## src/rtl/sm_directory_if.sv

```systemverilog
// Request channel from the caches into the directory controller.
// Valid/ready handshake carrying the message type and requesting node.
interface sm_directory_if #(
  parameter int NODE_W = 2
);
  logic              req_valid;
  logic              req_ready;
  logic [1:0]        req_type;
  logic [NODE_W-1:0] req_node;

  modport master (
    output req_valid,
    output req_type,
    output req_node,
    input  req_ready
  );

  modport slave (
    input  req_valid,
    input  req_type,
    input  req_node,
    output req_ready
  );
endinterface

```

## src/rtl/sm_directory.sv

```systemverilog
// MSI directory controller for a single memory block.
// Tracks global state and sharers; fetches from owner on conflicts.
module sm_directory #(
  parameter int NODES  = 4,
  parameter int NODE_W = 2
) (
  input  logic              clock,
  input  logic              reset_n,
  sm_directory_if.slave     req,
  input  logic              wb_valid,
  input  logic [NODE_W-1:0] wb_node,
  output logic [NODES-1:0]  fetch,
  output logic [NODES-1:0]  invalidate,
  output logic              reply_valid,
  output logic [NODE_W-1:0] reply_node,
  output logic              mem_write,
  output logic [1:0]        dir_state,
  output logic [NODES-1:0]  sharers,
  output logic              busy
);

  typedef enum logic {
    IDLE,
    WAIT_WB
  } ctrl_t;

  typedef enum logic [1:0] {
    UNC = 2'b00,
    SHR = 2'b01,
    EXC = 2'b10
  } dir_t;

  localparam logic [1:0] T_RD = 2'b00;
  localparam logic [1:0] T_WB = 2'b11;

  ctrl_t             ctrl;
  dir_t              dir;
  logic [NODE_W-1:0] pend_node;
  logic              pend_write;

  logic [NODES-1:0]  n_bit;
  logic [NODES-1:0]  wb_bit;
  logic [NODES-1:0]  p_bit;
  logic              own_req;
  logic              wb_hit;
  logic              is_rd;
  logic              is_wb;
  logic              accept;

  function automatic logic [NODES-1:0] bit_of(
    input logic [NODE_W-1:0] id
  );
    logic [NODES-1:0] v;
    for (int i = 0; i < NODES; i++) begin
      v[i] = (id == NODE_W'(i));
    end
    return v;
  endfunction

  assign n_bit   = bit_of(req.req_node);
  assign wb_bit  = bit_of(wb_node);
  assign p_bit   = bit_of(pend_node);
  // Owner is the sole set bit of sharers while Exclusive.
  assign own_req = |(sharers & n_bit);
  assign wb_hit  = |(sharers & wb_bit);
  assign is_rd   = (req.req_type == T_RD);
  assign is_wb   = (req.req_type == T_WB);
  assign accept  = req.req_valid && (ctrl == IDLE);

  assign req.req_ready = (ctrl == IDLE);
  assign busy          = (ctrl == WAIT_WB);
  assign dir_state     = dir;

  always_ff @(posedge clock) begin
    if (!reset_n) begin
      ctrl        <= IDLE;
      dir         <= UNC;
      sharers     <= '0;
      fetch       <= '0;
      invalidate  <= '0;
      reply_valid <= 1'b0;
      reply_node  <= '0;
      mem_write   <= 1'b0;
      pend_node   <= '0;
      pend_write  <= 1'b0;
    end else begin
      fetch       <= '0;
      invalidate  <= '0;
      reply_valid <= 1'b0;
      mem_write   <= 1'b0;
      unique case (ctrl)
        IDLE: begin
          if (accept) begin
            unique case (1'b1)
              (dir == UNC): begin
                if (!is_wb) begin
                  reply_valid <= 1'b1;
                  reply_node  <= req.req_node;
                  sharers     <= n_bit;
                  dir         <= is_rd ? SHR : EXC;
                end
              end
              (dir == SHR): begin
                if (is_rd) begin
                  reply_valid <= 1'b1;
                  reply_node  <= req.req_node;
                  sharers     <= sharers | n_bit;
                end else if (!is_wb) begin
                  invalidate  <= sharers & ~n_bit;
                  reply_valid <= 1'b1;
                  reply_node  <= req.req_node;
                  sharers     <= n_bit;
                  dir         <= EXC;
                end
              end
              (dir == EXC && own_req): begin
                if (is_wb) begin
                  mem_write <= 1'b1;
                  sharers   <= '0;
                  dir       <= UNC;
                end else begin
                  reply_valid <= 1'b1;
                  reply_node  <= req.req_node;
                  if (is_rd) begin
                    sharers <= n_bit;
                    dir     <= SHR;
                  end
                end
              end
              (dir == EXC && !own_req): begin
                // Stale writeBack from a non-owner is dropped.
                if (!is_wb) begin
                  fetch      <= sharers;
                  invalidate <= is_rd ? '0 : sharers;
                  pend_node  <= req.req_node;
                  pend_write <= !is_rd;
                  ctrl       <= WAIT_WB;
                end
              end
              default: ;
            endcase
          end
        end
        WAIT_WB: begin
          if (wb_valid && wb_hit) begin
            mem_write   <= 1'b1;
            reply_valid <= 1'b1;
            reply_node  <= pend_node;
            ctrl        <= IDLE;
            if (pend_write) begin
              sharers <= p_bit;
              dir     <= EXC;
            end else begin
              sharers <= sharers | p_bit;
              dir     <= SHR;
            end
          end
        end
        default: ctrl <= IDLE;
      endcase
    end
  end

endmodule

```

## src/flat_wrapper.sv

```systemverilog
// flat-port wrapper written by rule: the top's interface ports become plain ports
module sm_directory_flat 
#(
  parameter int NODES  = 4,
  parameter int NODE_W = 2
)
  (clock, reset_n, wb_valid, wb_node, fetch, invalidate, reply_valid, reply_node, mem_write, dir_state, sharers, busy, req_req_valid, req_req_type, req_req_node, req_req_ready);
  sm_directory_if #(.NODE_W(NODE_W)) req_i ();
  input  logic clock;
  input  logic reset_n;
  input  logic wb_valid;
  input  logic [NODE_W-1:0] wb_node;
  output logic [NODES-1:0] fetch;
  output logic [NODES-1:0] invalidate;
  output logic reply_valid;
  output logic [NODE_W-1:0] reply_node;
  output logic mem_write;
  output logic [1:0] dir_state;
  output logic [NODES-1:0] sharers;
  output logic busy;
  input wire logic [$bits(req_i.req_valid)-1:0] req_req_valid;
  input wire logic [$bits(req_i.req_type)-1:0] req_req_type;
  input wire logic [$bits(req_i.req_node)-1:0] req_req_node;
  output wire logic [$bits(req_i.req_ready)-1:0] req_req_ready;
  assign req_i.req_valid = req_req_valid;
  assign req_i.req_type = req_req_type;
  assign req_i.req_node = req_req_node;
  assign req_req_ready = req_i.req_ready;
  sm_directory #(.NODES(NODES), .NODE_W(NODE_W)) u_core (.clock(clock), .reset_n(reset_n), .req(req_i), .wb_valid(wb_valid), .wb_node(wb_node), .fetch(fetch), .invalidate(invalidate), .reply_valid(reply_valid), .reply_node(reply_node), .mem_write(mem_write), .dir_state(dir_state), .sharers(sharers), .busy(busy));
endmodule
```

## config.mk

```make
export PLATFORM = asap7
export DESIGN_NAME = sm_directory_flat
export DESIGN_NICKNAME = d
export VERILOG_FILES = /design/src/rtl/sm_directory_if.sv /design/src/rtl/sm_directory.sv /design/src/flat_wrapper.sv
export SDC_FILE = /design/constraint.sdc
export NUM_CORES = 1
export LEC_CHECK = 0
export BUFFER_PORTS_ARGS = -buffer_cell BUFx4_ASAP7_75t_R
export CORE_UTILIZATION = 35
export CORNER = TC
export DETAILED_ROUTE_END_ITERATION = 10
export PLACE_DENSITY = 0.63
export SLEW_MARGIN = 20
export SYNTH_ARGS = -nofsm -noshare
export SYNTH_HDL_FRONTEND = slang
export SYNTH_SLANG_ARGS = --single-unit
```

## constraint.sdc

```tcl
# times in ps, capacitances in fF
create_clock -name clock -period 730 [get_ports clock]
set_clock_uncertainty 15 [all_clocks]
set_input_delay 73 -clock clock [delete_from_list [all_inputs] [get_ports clock]]
set_output_delay 73 -clock clock [all_outputs]
set_load 2 [all_outputs]
```

==> out/summary.txt, run 1 <==
Main synth FF type - DFFHQNx1
status - finished clean
worst min path class - input pin to flip-flop
Root Buffer - BUFx2
final number of max-transition violations - 0
Max Fclk - 2.948 GHz
via count - 1422
Die Y - 9.282 um
Max FO, Critical Path - 19
clock latency on the worst-skew pair - 48 ps
setup violators final - 0
Area growth syn-to-layout - 22.78%
cell taking the most area after synthesis - DFFHQNx1
TritonRoute pass-1 iters - 3
Post-DP Area - 22.45 um^2
Slew HR - 51.80%
GRT Resource Usage Total - 5.320%
worst slack at placement - 392.8 ps
Worst Path Required - 766 ps
Gate Count Post-Synth - 154
maximum vdd drop - 0.7378 mV
M2 usage in global routing - 11.59%
HPWL after DPL - 292.8 um
Net Count, Synth - 164
# fillers - 252
Ys Warns - 1
Static Leak - 21.18 nW
post-route minimum period - 339.2 ps
Post-synth ARST share - 0%
Setup WS post-layout - 390.8 ps
io pins - 30
worst hold slack - 43.98 ps
Core Rows - 26
total grt overflow - 0
design area - 22.79 um^2
Top Usage Layer GRT - M2
CTS tree - done
largest net degree at the start of global routing - 20
Max-cap violations - 0
Final Hold Vio Count - 0
CP Data Arrival Time - 376 ps
Mapped Area - 18.56 um^2
Mean Syn Cell Area - 0.1205 um^2
register area share after synthesis - 34.56%
Synth area leaders - DFFHQNx1 (35%), OA21x2 (7.7%), OA211x2 (7.5%), AND2x2 (5.7%), NAND2x1 (5.7%)
clk buf depth - 2
final wirelength - 369 um
DRC - 0
flop and latch count out of synthesis - 22
Crit. End Element - flip-flop
clk sink count - 22
CTS buffer count - 3
CP Launch Type - flip-flop
vias in the first global route - 1322
post-route insts no fill - 233
Die W - 9.282 um
cell count after placement - 229
Hold Buf Count CTS - 0
setup TNS - 0 ps
IO buf count - 29
Core Region - 50.80 um^2
clock slew at reported path FFs - 38 ps
power per cell area - 3852 nW/um^2
postcts setup bufs - 0
final worst-path cycle share - 46.46%
synth unique cells - 25
Initial Utilization - 36.54%
wire per inst - 1.584 um
nets@finish - 192
kind of critical path - flip-flop to flip-flop
first-pass GRT wire length - 587 um
RSZ-0062 raised after global routing - false
ANT cells - 0
CTS H-tree lvls - 1
cts repair resizes - 0
fraction of layout cells with a size suffix above 1 - 41.99%
Detailed Route Iter0 Violations - 40
Antenna Nets Post-Route - 0
share of the synthesized area in the top cell type - 34.56%
vias per inst - 6.103
Die Area - 86.16 um^2
M4 Resource Use GR - 2.408%
GP Congestion - 0.4844
Worst Max-Slew Pin Slew - 154.2 ps
GR Util M3 - 9.844%
## cells in the mapped netlist, drive strengths merged, types with 6 or more instances
| library cell | count |
|---|---|
| NOR2 | 8 |
| BUF | 6 |
| DFFHQN | 22 |
| AND2 | 12 |
| AND3 | 11 |
| INV | 25 |
| AO21 | 7 |
| OA21 | 14 |
| AO32 | 6 |
| NAND2 | 12 |
| OA211 | 12 |
## metal layers
metal	share of wire (%)	routed length (um)
M3	46	169
M7	0	0
M6	0	0
M4	10	37
M5	4.1	15
M2	40	147
## layout by cell type, fill, tap and decap left out, drive strengths merged
| cell | netlist | layout |
|---|---|---|
| NAND2 | 12 | 12 |
| AO32 | 6 | 6 |
| AOI221 | 1 | 1 |
| AOI211 | 2 | 2 |
| OA211 | 12 | 12 |
| DFFHQN | 22 | 22 |
| OR3 | 2 | 2 |
| BUF | 6 | 33 |
| AND2 | 12 | 12 |
| OR4 | 2 | 2 |
| AND4 | 2 | 2 |
| NOR2 | 8 | 8 |
| AND3 | 11 | 11 |
| AOI22 | 2 | 2 |
| AOI21 | 2 | 2 |
| OAI21 | 2 | 2 |
| XOR2 | 1 | 1 |
| INV | 25 | 25 |
| AO21 | 7 | 7 |
| OA21 | 14 | 14 |
| NOR3 | 2 | 2 |
| AO22 | 1 | 1 |
## through the flow
step / power, mW / util, %
finish: 0.08777 / 44.86
global route: 0.09043 / 44.86
CTS: 0.08851 / 44.86
detailed placement: 0.07192 / 44.20
global placement: 0.07174 / 44.20
floorplan: 0.06490 / -
## flip-flops by register name, indices dropped and copies added (netlist names)
signal	flops
u_core.invalidate	4
u_core.busy	1
u_core.dir_state	2
u_core.fetch	4
u_core.pend_node	2
u_core.sharers	4
u_core.reply_valid	1
u_core.pend_write	1
u_core.mem_write	1
u_core.reply_node	2
## layout make-up
class,count,area (um^2),area share [%]
Multi-Input combinational cell,101,10.42,45.75
Sequential cell,22,6.415,28.15
Inverter,25,1.137,4.990
Clock buffer,4,0.3353,1.472
Timing Repair Buffer,29,2.960,12.99
Tap cell,52,1.516,6.654
## power breakdown
group          leakage [nW]  switching (mW)  internal [mW]  total (mW)
logic                  16.0          0.0145         0.0141      0.0286
clock network         0.341          0.0108        0.00675      0.0176
registers              4.86         0.00279         0.0388      0.0416
total                  21.2          0.0281         0.0597      0.0878
## worst max-delay path, cell delays in order (launching register included)
cell and delay (ps):
DFFHQNx1 115, INVx2 42, AND3x1 34, AOI221x1 30, AND2x2 34, OR4x1 39
AO32x1 34
## kinds of logic after synthesis
group | synth area share, %
buffers and inverters | 9.269
XOR/XNOR | 0.8641
flip-flops | 34.56
AO/OA/AOI/OAI | 30.09
AND/OR/NAND/NOR | 25.22
## final timing paths
check	cells after the start	startpoint	to	slack (ps)
hold reg to reg	3	u_core.reply_node[0]$_SDFFE_PN0P_	u_core.reply_node[0]$_SDFFE_PN0P_	53
setup reg to reg	6	u_core.busy$_SDFF_PN0_	u_core.sharers[3]$_SDFFE_PN0P_	391
setup / recovery	6	u_core.busy$_SDFF_PN0_	u_core.sharers[3]$_SDFFE_PN0P_	391
hold / removal	3	wb_valid	u_core.busy$_SDFF_PN0_	44
Power figures use the tool's default switching activity.
==> run 2, diff against run 1 <==
clock period = 345 ps   (was 730 ps; I/O delays follow)
==> run 2 against run 1 <==
Effect of this change:
- routed wire length rose by 3.5%
- worst setup slack got worse by 350 ps
- power rose by 110%
- hold slack got worse by 38 ps
- via count rose by 1.5%
- combinational power rose by 120%
- largest cell class unchanged
- highest routed layer unchanged
==> out/summary.txt, run 2 (synthesis gave the netlist of run 1 again) <==
commonest non-fill, non-tap cell in the layout - BUFx4 (unchanged)
clk sink count - 22 (unchanged)
nets@finish - 194 (was 192)
largest net degree at the start of global routing - 19 (was 20)
power per cell area - 8104 nW/um^2 (was 3852 nW/um^2)
HPWL after DPL - 304.8 um (was 292.8 um)
design area - 22.96 um^2 (was 22.79 um^2)
CTS buffer count - 3 (unchanged)
Area growth syn-to-layout - 23.73% (was 22.78%)
wire per inst - 1.626 um (was 1.584 um)
TritonRoute pass-1 iters - 2 (was 3)
Core Region - 50.80 um^2 (unchanged)
first-pass GRT wire length - 621 um (was 587 um)
GP Congestion - 0.4856 (was 0.4844)
cts repair resizes - 0 (unchanged)
Die W - 9.282 um (unchanged)
clk buf depth - 2 (unchanged)
M3 wire length - 182 um (was 169 um)
setup violators final - 0 (unchanged)
Max FO, Critical Path - 5 (was 19)
vias per inst - 6.140 (was 6.103)
maximum vdd drop - 1.550 mV (was 0.7378 mV)
RSZ-0062 raised after global routing - false (unchanged)
FF-to-FF path depth - 6 (unchanged)
CTS tree - done (unchanged)
Initial Utilization - 36.54% (unchanged)
M2 wire length - 153 um (was 147 um)
Final Hold Vio Count - 0 (unchanged)
Die Y - 9.282 um (unchanged)
internal power - 126.7 uW (was 59.68 uW)
Hold Crit Depth - 3 (unchanged)
final worst-path cycle share - 88.42% (was 46.46%)
vias in the first global route - 1341 (was 1322)
sequential standard cell area - 6.415 um^2 (unchanged)
Max Fclk - 3.278 GHz (was 2.948 GHz)
Antenna Nets Post-Route - 0 (unchanged)
clock slew at reported path FFs - 37 ps (was 38 ps)
Slew HR - 78.07% (was 51.80%)
io pins - 30 (unchanged)
Static Leak - 21.56 nW (was 21.18 nW)
CTS H-tree lvls - 1 (unchanged)
via count - 1443 (was 1422)
worst slack at placement - 47.26 ps (was 392.8 ps)
post-route minimum period - 305.0 ps (was 339.2 ps)
Sw Share - 31.89% (was 31.98%)
Hold Buf Count CTS - 0 (unchanged)
Core Rows - 26 (unchanged)
setup TNS - 0 ps (unchanged)
most frequent cells in the layout - BUFx4 (29), INVx1 (22), DFFHQNx1 (22) (unchanged)
total grt overflow - 0 (unchanged)
DRC - 0 (unchanged)
final wirelength - 382 um (was 369 um)
Clk pwr share - 19.7% (was 20.0%)
wire length on M4 - 34 um (was 37 um)
Root Buffer - BUFx2 (unchanged)
footprint of the multi-input gates - 10.42 um^2 (unchanged)
# fillers - 263 (was 252)
Detailed Route Iter0 Violations - 25 (was 40)
final number of max-transition violations - 0 (unchanged)
Reg power frac - 47.0% (was 47.4%)
Die Area - 86.16 um^2 (unchanged)
CP Launch Type - flip-flop (unchanged)
kind of critical path - flip-flop to flip-flop (unchanged)
fraction of layout cells with a size suffix above 1 - 42.62% (was 41.99%)
ANT cells - 0 (unchanged)
largest registers - u_core.fetch (4), u_core.invalidate (4), u_core.sharers (4) (unchanged)
Comb pwr share - 33.3% (was 32.6%)
status - finished clean (unchanged)
Setup WS post-layout - 39.97 ps (was 390.8 ps)
CP Data Arrival Time - 337 ps (was 376 ps)
postcts setup bufs - 0 (unchanged)
Post-DP Area - 22.63 um^2 (was 22.45 um^2)
worst min path class - input pin to flip-flop (unchanged)
Worst Max-Slew Pin Slew - 70.18 ps (was 154.2 ps)
clock latency on the worst-skew pair - 47 ps (was 48 ps)
Worst Path Required - 377 ps (was 766 ps)
GRT Resource Usage Total - 5.619% (was 5.320%)
P_sw - 59.35 uW (was 28.07 uW)
Max-cap violations - 0 (unchanged)
Crit. End Element - flip-flop (unchanged)
IO buf count - 29 (unchanged)
run 2: cell count changes in the layout (fill, tap and decap cells not counted), sizes merged:
cell and change:
BUF +2
run 2: stage by stage:
stage	power, mW	cells	hold WS [ps]	util, %
2_1_floorplan	0.1373	154	30.76	-
3_3_place_gp	0.1524	231	53.66	44.55
3_5_place_dp	0.1529	231	53.60	44.55
4_1_cts	0.1871	235	5.234	45.21
5_1_grt	0.1916	235	4.318	45.21
6_report	0.1861	235	6.177	45.21
run 2: power by group through the flow:
stage	Combinational (mW)	Sequential (mW)	Clock, mW
2_1_floorplan	0.0476	0.0897	0
3_3_place_gp	0.0616	0.0907	0
3_5_place_dp	0.0620	0.0909	0
4_1_cts	0.0623	0.0874	0.0374
5_1_grt	0.0650	0.0878	0.0388
6_report	0.0620	0.0874	0.0367
run 2: path summary, 6_finish.rpt:
| kind | start | end | slack, ps |
|---|---|---|---|
| hold / removal | wb_valid | u_core.busy$_SDFF_PN0_ | 6 |
| setup / recovery | u_core.dir_state[1]$_SDFFE_PN0P_ | u_core.sharers[2]$_SDFFE_PN0P_ | 40 |
| hold reg to reg | u_core.reply_node[0]$_SDFFE_PN0P_ | u_core.reply_node[0]$_SDFFE_PN0P_ | 52 |
| setup reg to reg | u_core.dir_state[1]$_SDFFE_PN0P_ | u_core.sharers[2]$_SDFFE_PN0P_ | 40 |
run 2: metal layers:
layer  up-vias  track usage [%]  share of wire [%]
M4          10            1.558                8.9
M7           -                0                  0
M5           0            2.022                3.1
M1         591                -                  -
M2         758            12.78                 40
M3          84            10.93                 48
M6           0                0                  0
run 2: cell type report:
class | instances | area share (%)
Multi-Input combinational cell | 101 | 45.40
Tap cell | 52 | 6.603
Inverter | 25 | 4.952
Sequential cell | 22 | 27.94
Clock buffer | 4 | 1.460
Timing Repair Buffer | 31 | 13.65
run 2: critical path: stages (launching register included):
cell and delay, ps:
DFFHQNx1 76, INVx1 30, AND2x2 32, OA211x2 40
AO21x1 29, OR4x1 45, AO32x1 35
==> run 3, diff against run 2 <==
MAX_ROUTING_LAYER = M5   (was not set)
==> run 3 against run 2 <==
Effect of this change:
- first-iteration DRC count grew 32%
- via count rose by 1.7%
- cell area is the same
- sequential share of layout area unchanged
- die area stayed put
- global-route usage is 1.7 points higher
- sequential power is essentially flat
- maximum frequency down 0.16%
- hold slack worse by 0.48 ps
- routed wire length rose by 2.1%
- critical path depth unchanged
- core utilization unchanged
- critical path type unchanged
- largest cell class unchanged
- largest power group unchanged
- highest routed layer unchanged
==> out/summary.txt, run 3 (synthesis gave the netlist of run 1 again) <==
worst min path class - input pin to flip-flop (unchanged)
total grt overflow - 0 (unchanged)
Area growth syn-to-layout - 23.73% (unchanged)
kind of critical path - flip-flop to flip-flop (unchanged)
Core Rows - 26 (unchanged)
largest registers - u_core.fetch (4), u_core.invalidate (4), u_core.sharers (4) (unchanged)
CP Data Arrival Time - 338 ps (was 337 ps)
most frequent cells in the layout - BUFx4 (29), INVx1 (22), DFFHQNx1 (22) (unchanged)
HPWL after DPL - 307.3 um (was 304.8 um)
GR Util M3 - 11.33% (was 10.93%)
DRC - 0 (unchanged)
Hold Crit Depth - 3 (unchanged)
CTS H-tree lvls - 1 (unchanged)
RSZ-0062 raised after global routing - false (unchanged)
sequential standard cell area - 6.415 um^2 (unchanged)
post-route insts no fill - 235 (unchanged)
vias per inst - 6.247 (was 6.140)
internal power - 126.7 uW (about the same)
CP endpoint - u_core.sharers[2]$_SDFFE_PN0P_ (unchanged)
Clk pwr share - 20.0% (was 19.7%)
clk sink count - 22 (unchanged)
Die Area - 86.16 um^2 (unchanged)
final number of max-transition violations - 0 (unchanged)
clock latency on the worst-skew pair - 49 ps (was 47 ps)
wire per inst - 1.660 um (was 1.626 um)
commonest non-fill, non-tap cell in the layout - BUFx4 (unchanged)
Initial Utilization - 36.54% (unchanged)
Detailed Route Iter0 Violations - 33 (was 25)
Top Usage Layer GRT - M2 (unchanged)
Hold Buf Count CTS - 0 (unchanged)
CTS buffer count - 3 (unchanged)
reg-to-reg slack, setup - 39 ps (was 40 ps)
maximum vdd drop - 1.624 mV (was 1.550 mV)
GP Congestion - 0.5131 (was 0.4856)
Reg power frac - 46.7% (was 47.0%)
CP Launch Type - flip-flop (unchanged)
r2r startpoint - u_core.dir_state[1]$_SDFFE_PN0P_ (unchanged)
M4 Resource Use GR - 1.416% (was 1.558%)
GRT Resource Usage Total - 7.328% (was 5.619%)
cell count after placement - 231 (unchanged)
clock slew at reported path FFs - 39 ps (was 37 ps)
Slew HR - 77.79% (was 78.07%)
M2 wire length - 164 um (was 153 um)
postcts setup bufs - 0 (unchanged)
Root Buffer - BUFx2 (unchanged)
Util after Layout - 45.21% (unchanged)
largest net degree at the start of global routing - 19 (unchanged)
Core Region - 50.80 um^2 (unchanged)
clk buf depth - 2 (unchanged)
CTS tree - done (unchanged)
footprint of the multi-input gates - 10.42 um^2 (unchanged)
TritonRoute pass-1 iters - 2 (unchanged)
via count - 1468 (was 1443)
worst r2r dst - u_core.sharers[2]$_SDFFE_PN0P_ (unchanged)
Worst Path Required - 378 ps (was 377 ps)
status - finished clean (unchanged)
Comb pwr share - 33.3% (about the same)
wire length on M4 - 24 um (was 34 um)
M2 usage in global routing - 12.81% (was 12.78%)
IO buf count - 29 (unchanged)
FF-to-FF path depth - 6 (unchanged)
Die Y - 9.282 um (unchanged)
Final Hold Vio Count - 0 (unchanged)
first-pass GRT wire length - 624 um (was 621 um)
setup violators final - 0 (unchanged)
# fillers - 253 (was 263)
Static Leak - 21.56 nW (unchanged)
post-route minimum period - 305.5 ps (was 305.0 ps)
Die W - 9.282 um (unchanged)
Crit. End Element - flip-flop (unchanged)
final worst-path cycle share - 88.56% (was 88.42%)
M3 wire length - 190 um (was 182 um)
power per cell area - 8140 nW/um^2 (was 8104 nW/um^2)
Max Fclk - 3.273 GHz (was 3.278 GHz)
Worst Max-Slew Pin Slew - 71.06 ps (was 70.18 ps)
Max-cap violations - 0 (unchanged)
Max FO, Critical Path - 5 (unchanged)
vias in the first global route - 1334 (was 1341)
Worst Setup SP - u_core.dir_state[1]$_SDFFE_PN0P_ (unchanged)
setup TNS - 0 ps (unchanged)
P_sw - 60.20 uW (was 59.35 uW)
io pins - 30 (unchanged)
cts repair resizes - 0 (unchanged)
final wirelength - 390 um (was 382 um)
ANT cells - 0 (unchanged)
Antenna Nets Post-Route - 0 (unchanged)
fraction of layout cells with a size suffix above 1 - 42.62% (unchanged)
nets@finish - 194 (unchanged)
Sw Share - 32.21% (was 31.89%)
-- run 3: area by class of cell --
class / instances / area share (%)
Timing Repair Buffer: 31 / 13.65
Multi-Input combinational cell: 101 / 45.40
Inverter: 25 / 4.952
Clock buffer: 4 / 1.460
Sequential cell: 22 / 27.94
Tap cell: 52 / 6.603
-- run 3: worst max-delay path, cell delays in order (launching register included) --
cell      delay, ps
DFFHQNx1         77
INVx1            30
AND2x2           32
OA211x2          40
AO21x1           29
OR4x1            45
AO32x1           35
-- run 3: power by group through the flow --
stage	clock (mW)	combinational (mW)	sequential, mW
CTS	0.0373	0.0623	0.0874
detailed placement	0	0.0620	0.0909
finish	0.0373	0.0623	0.0873
global placement	0	0.0617	0.0907
floorplan	0	0.0476	0.0897
global route	0.0395	0.0651	0.0876
-- run 3: worst min path at each step --
stage / start / to / slack (ps)
floorplan: reset_n / u_core.sharers[1]$_SDFFE_PN0P_ / 31
global placement: u_core.reply_node[0]$_SDFFE_PN0P_ / u_core.reply_node[0]$_SDFFE_PN0P_ / 54
detailed placement: u_core.reply_node[0]$_SDFFE_PN0P_ / u_core.reply_node[0]$_SDFFE_PN0P_ / 54
CTS: reset_n / u_core.fetch[0]$_SDFF_PP0_ / 5
global route: reset_n / u_core.reply_node[1]$_SDFFE_PN0P_ / 4
finish: wb_valid / u_core.busy$_SDFF_PN0_ / 6
-- run 3: per-layer routing --
metal	part of all wire [%]	vias up
M7	0	-
M6	0	0
M5	2.6	0
M4	6.2	12
M3	49	69
M2	42	796
M1	-	591
-- run 3: stage by stage --
step                hold slack (ps)  total power [mW]  setup WS, ps  area, um^2
floorplan                     30.76            0.1373         49.69       18.56
global placement              53.65            0.1524         51.96       22.63
detailed placement            54.40            0.1529         49.30       22.63
CTS                           5.024            0.1870         42.53       22.96
global route                  4.484            0.1922         32.17       22.96
finish                        5.700            0.1869         39.47       22.96
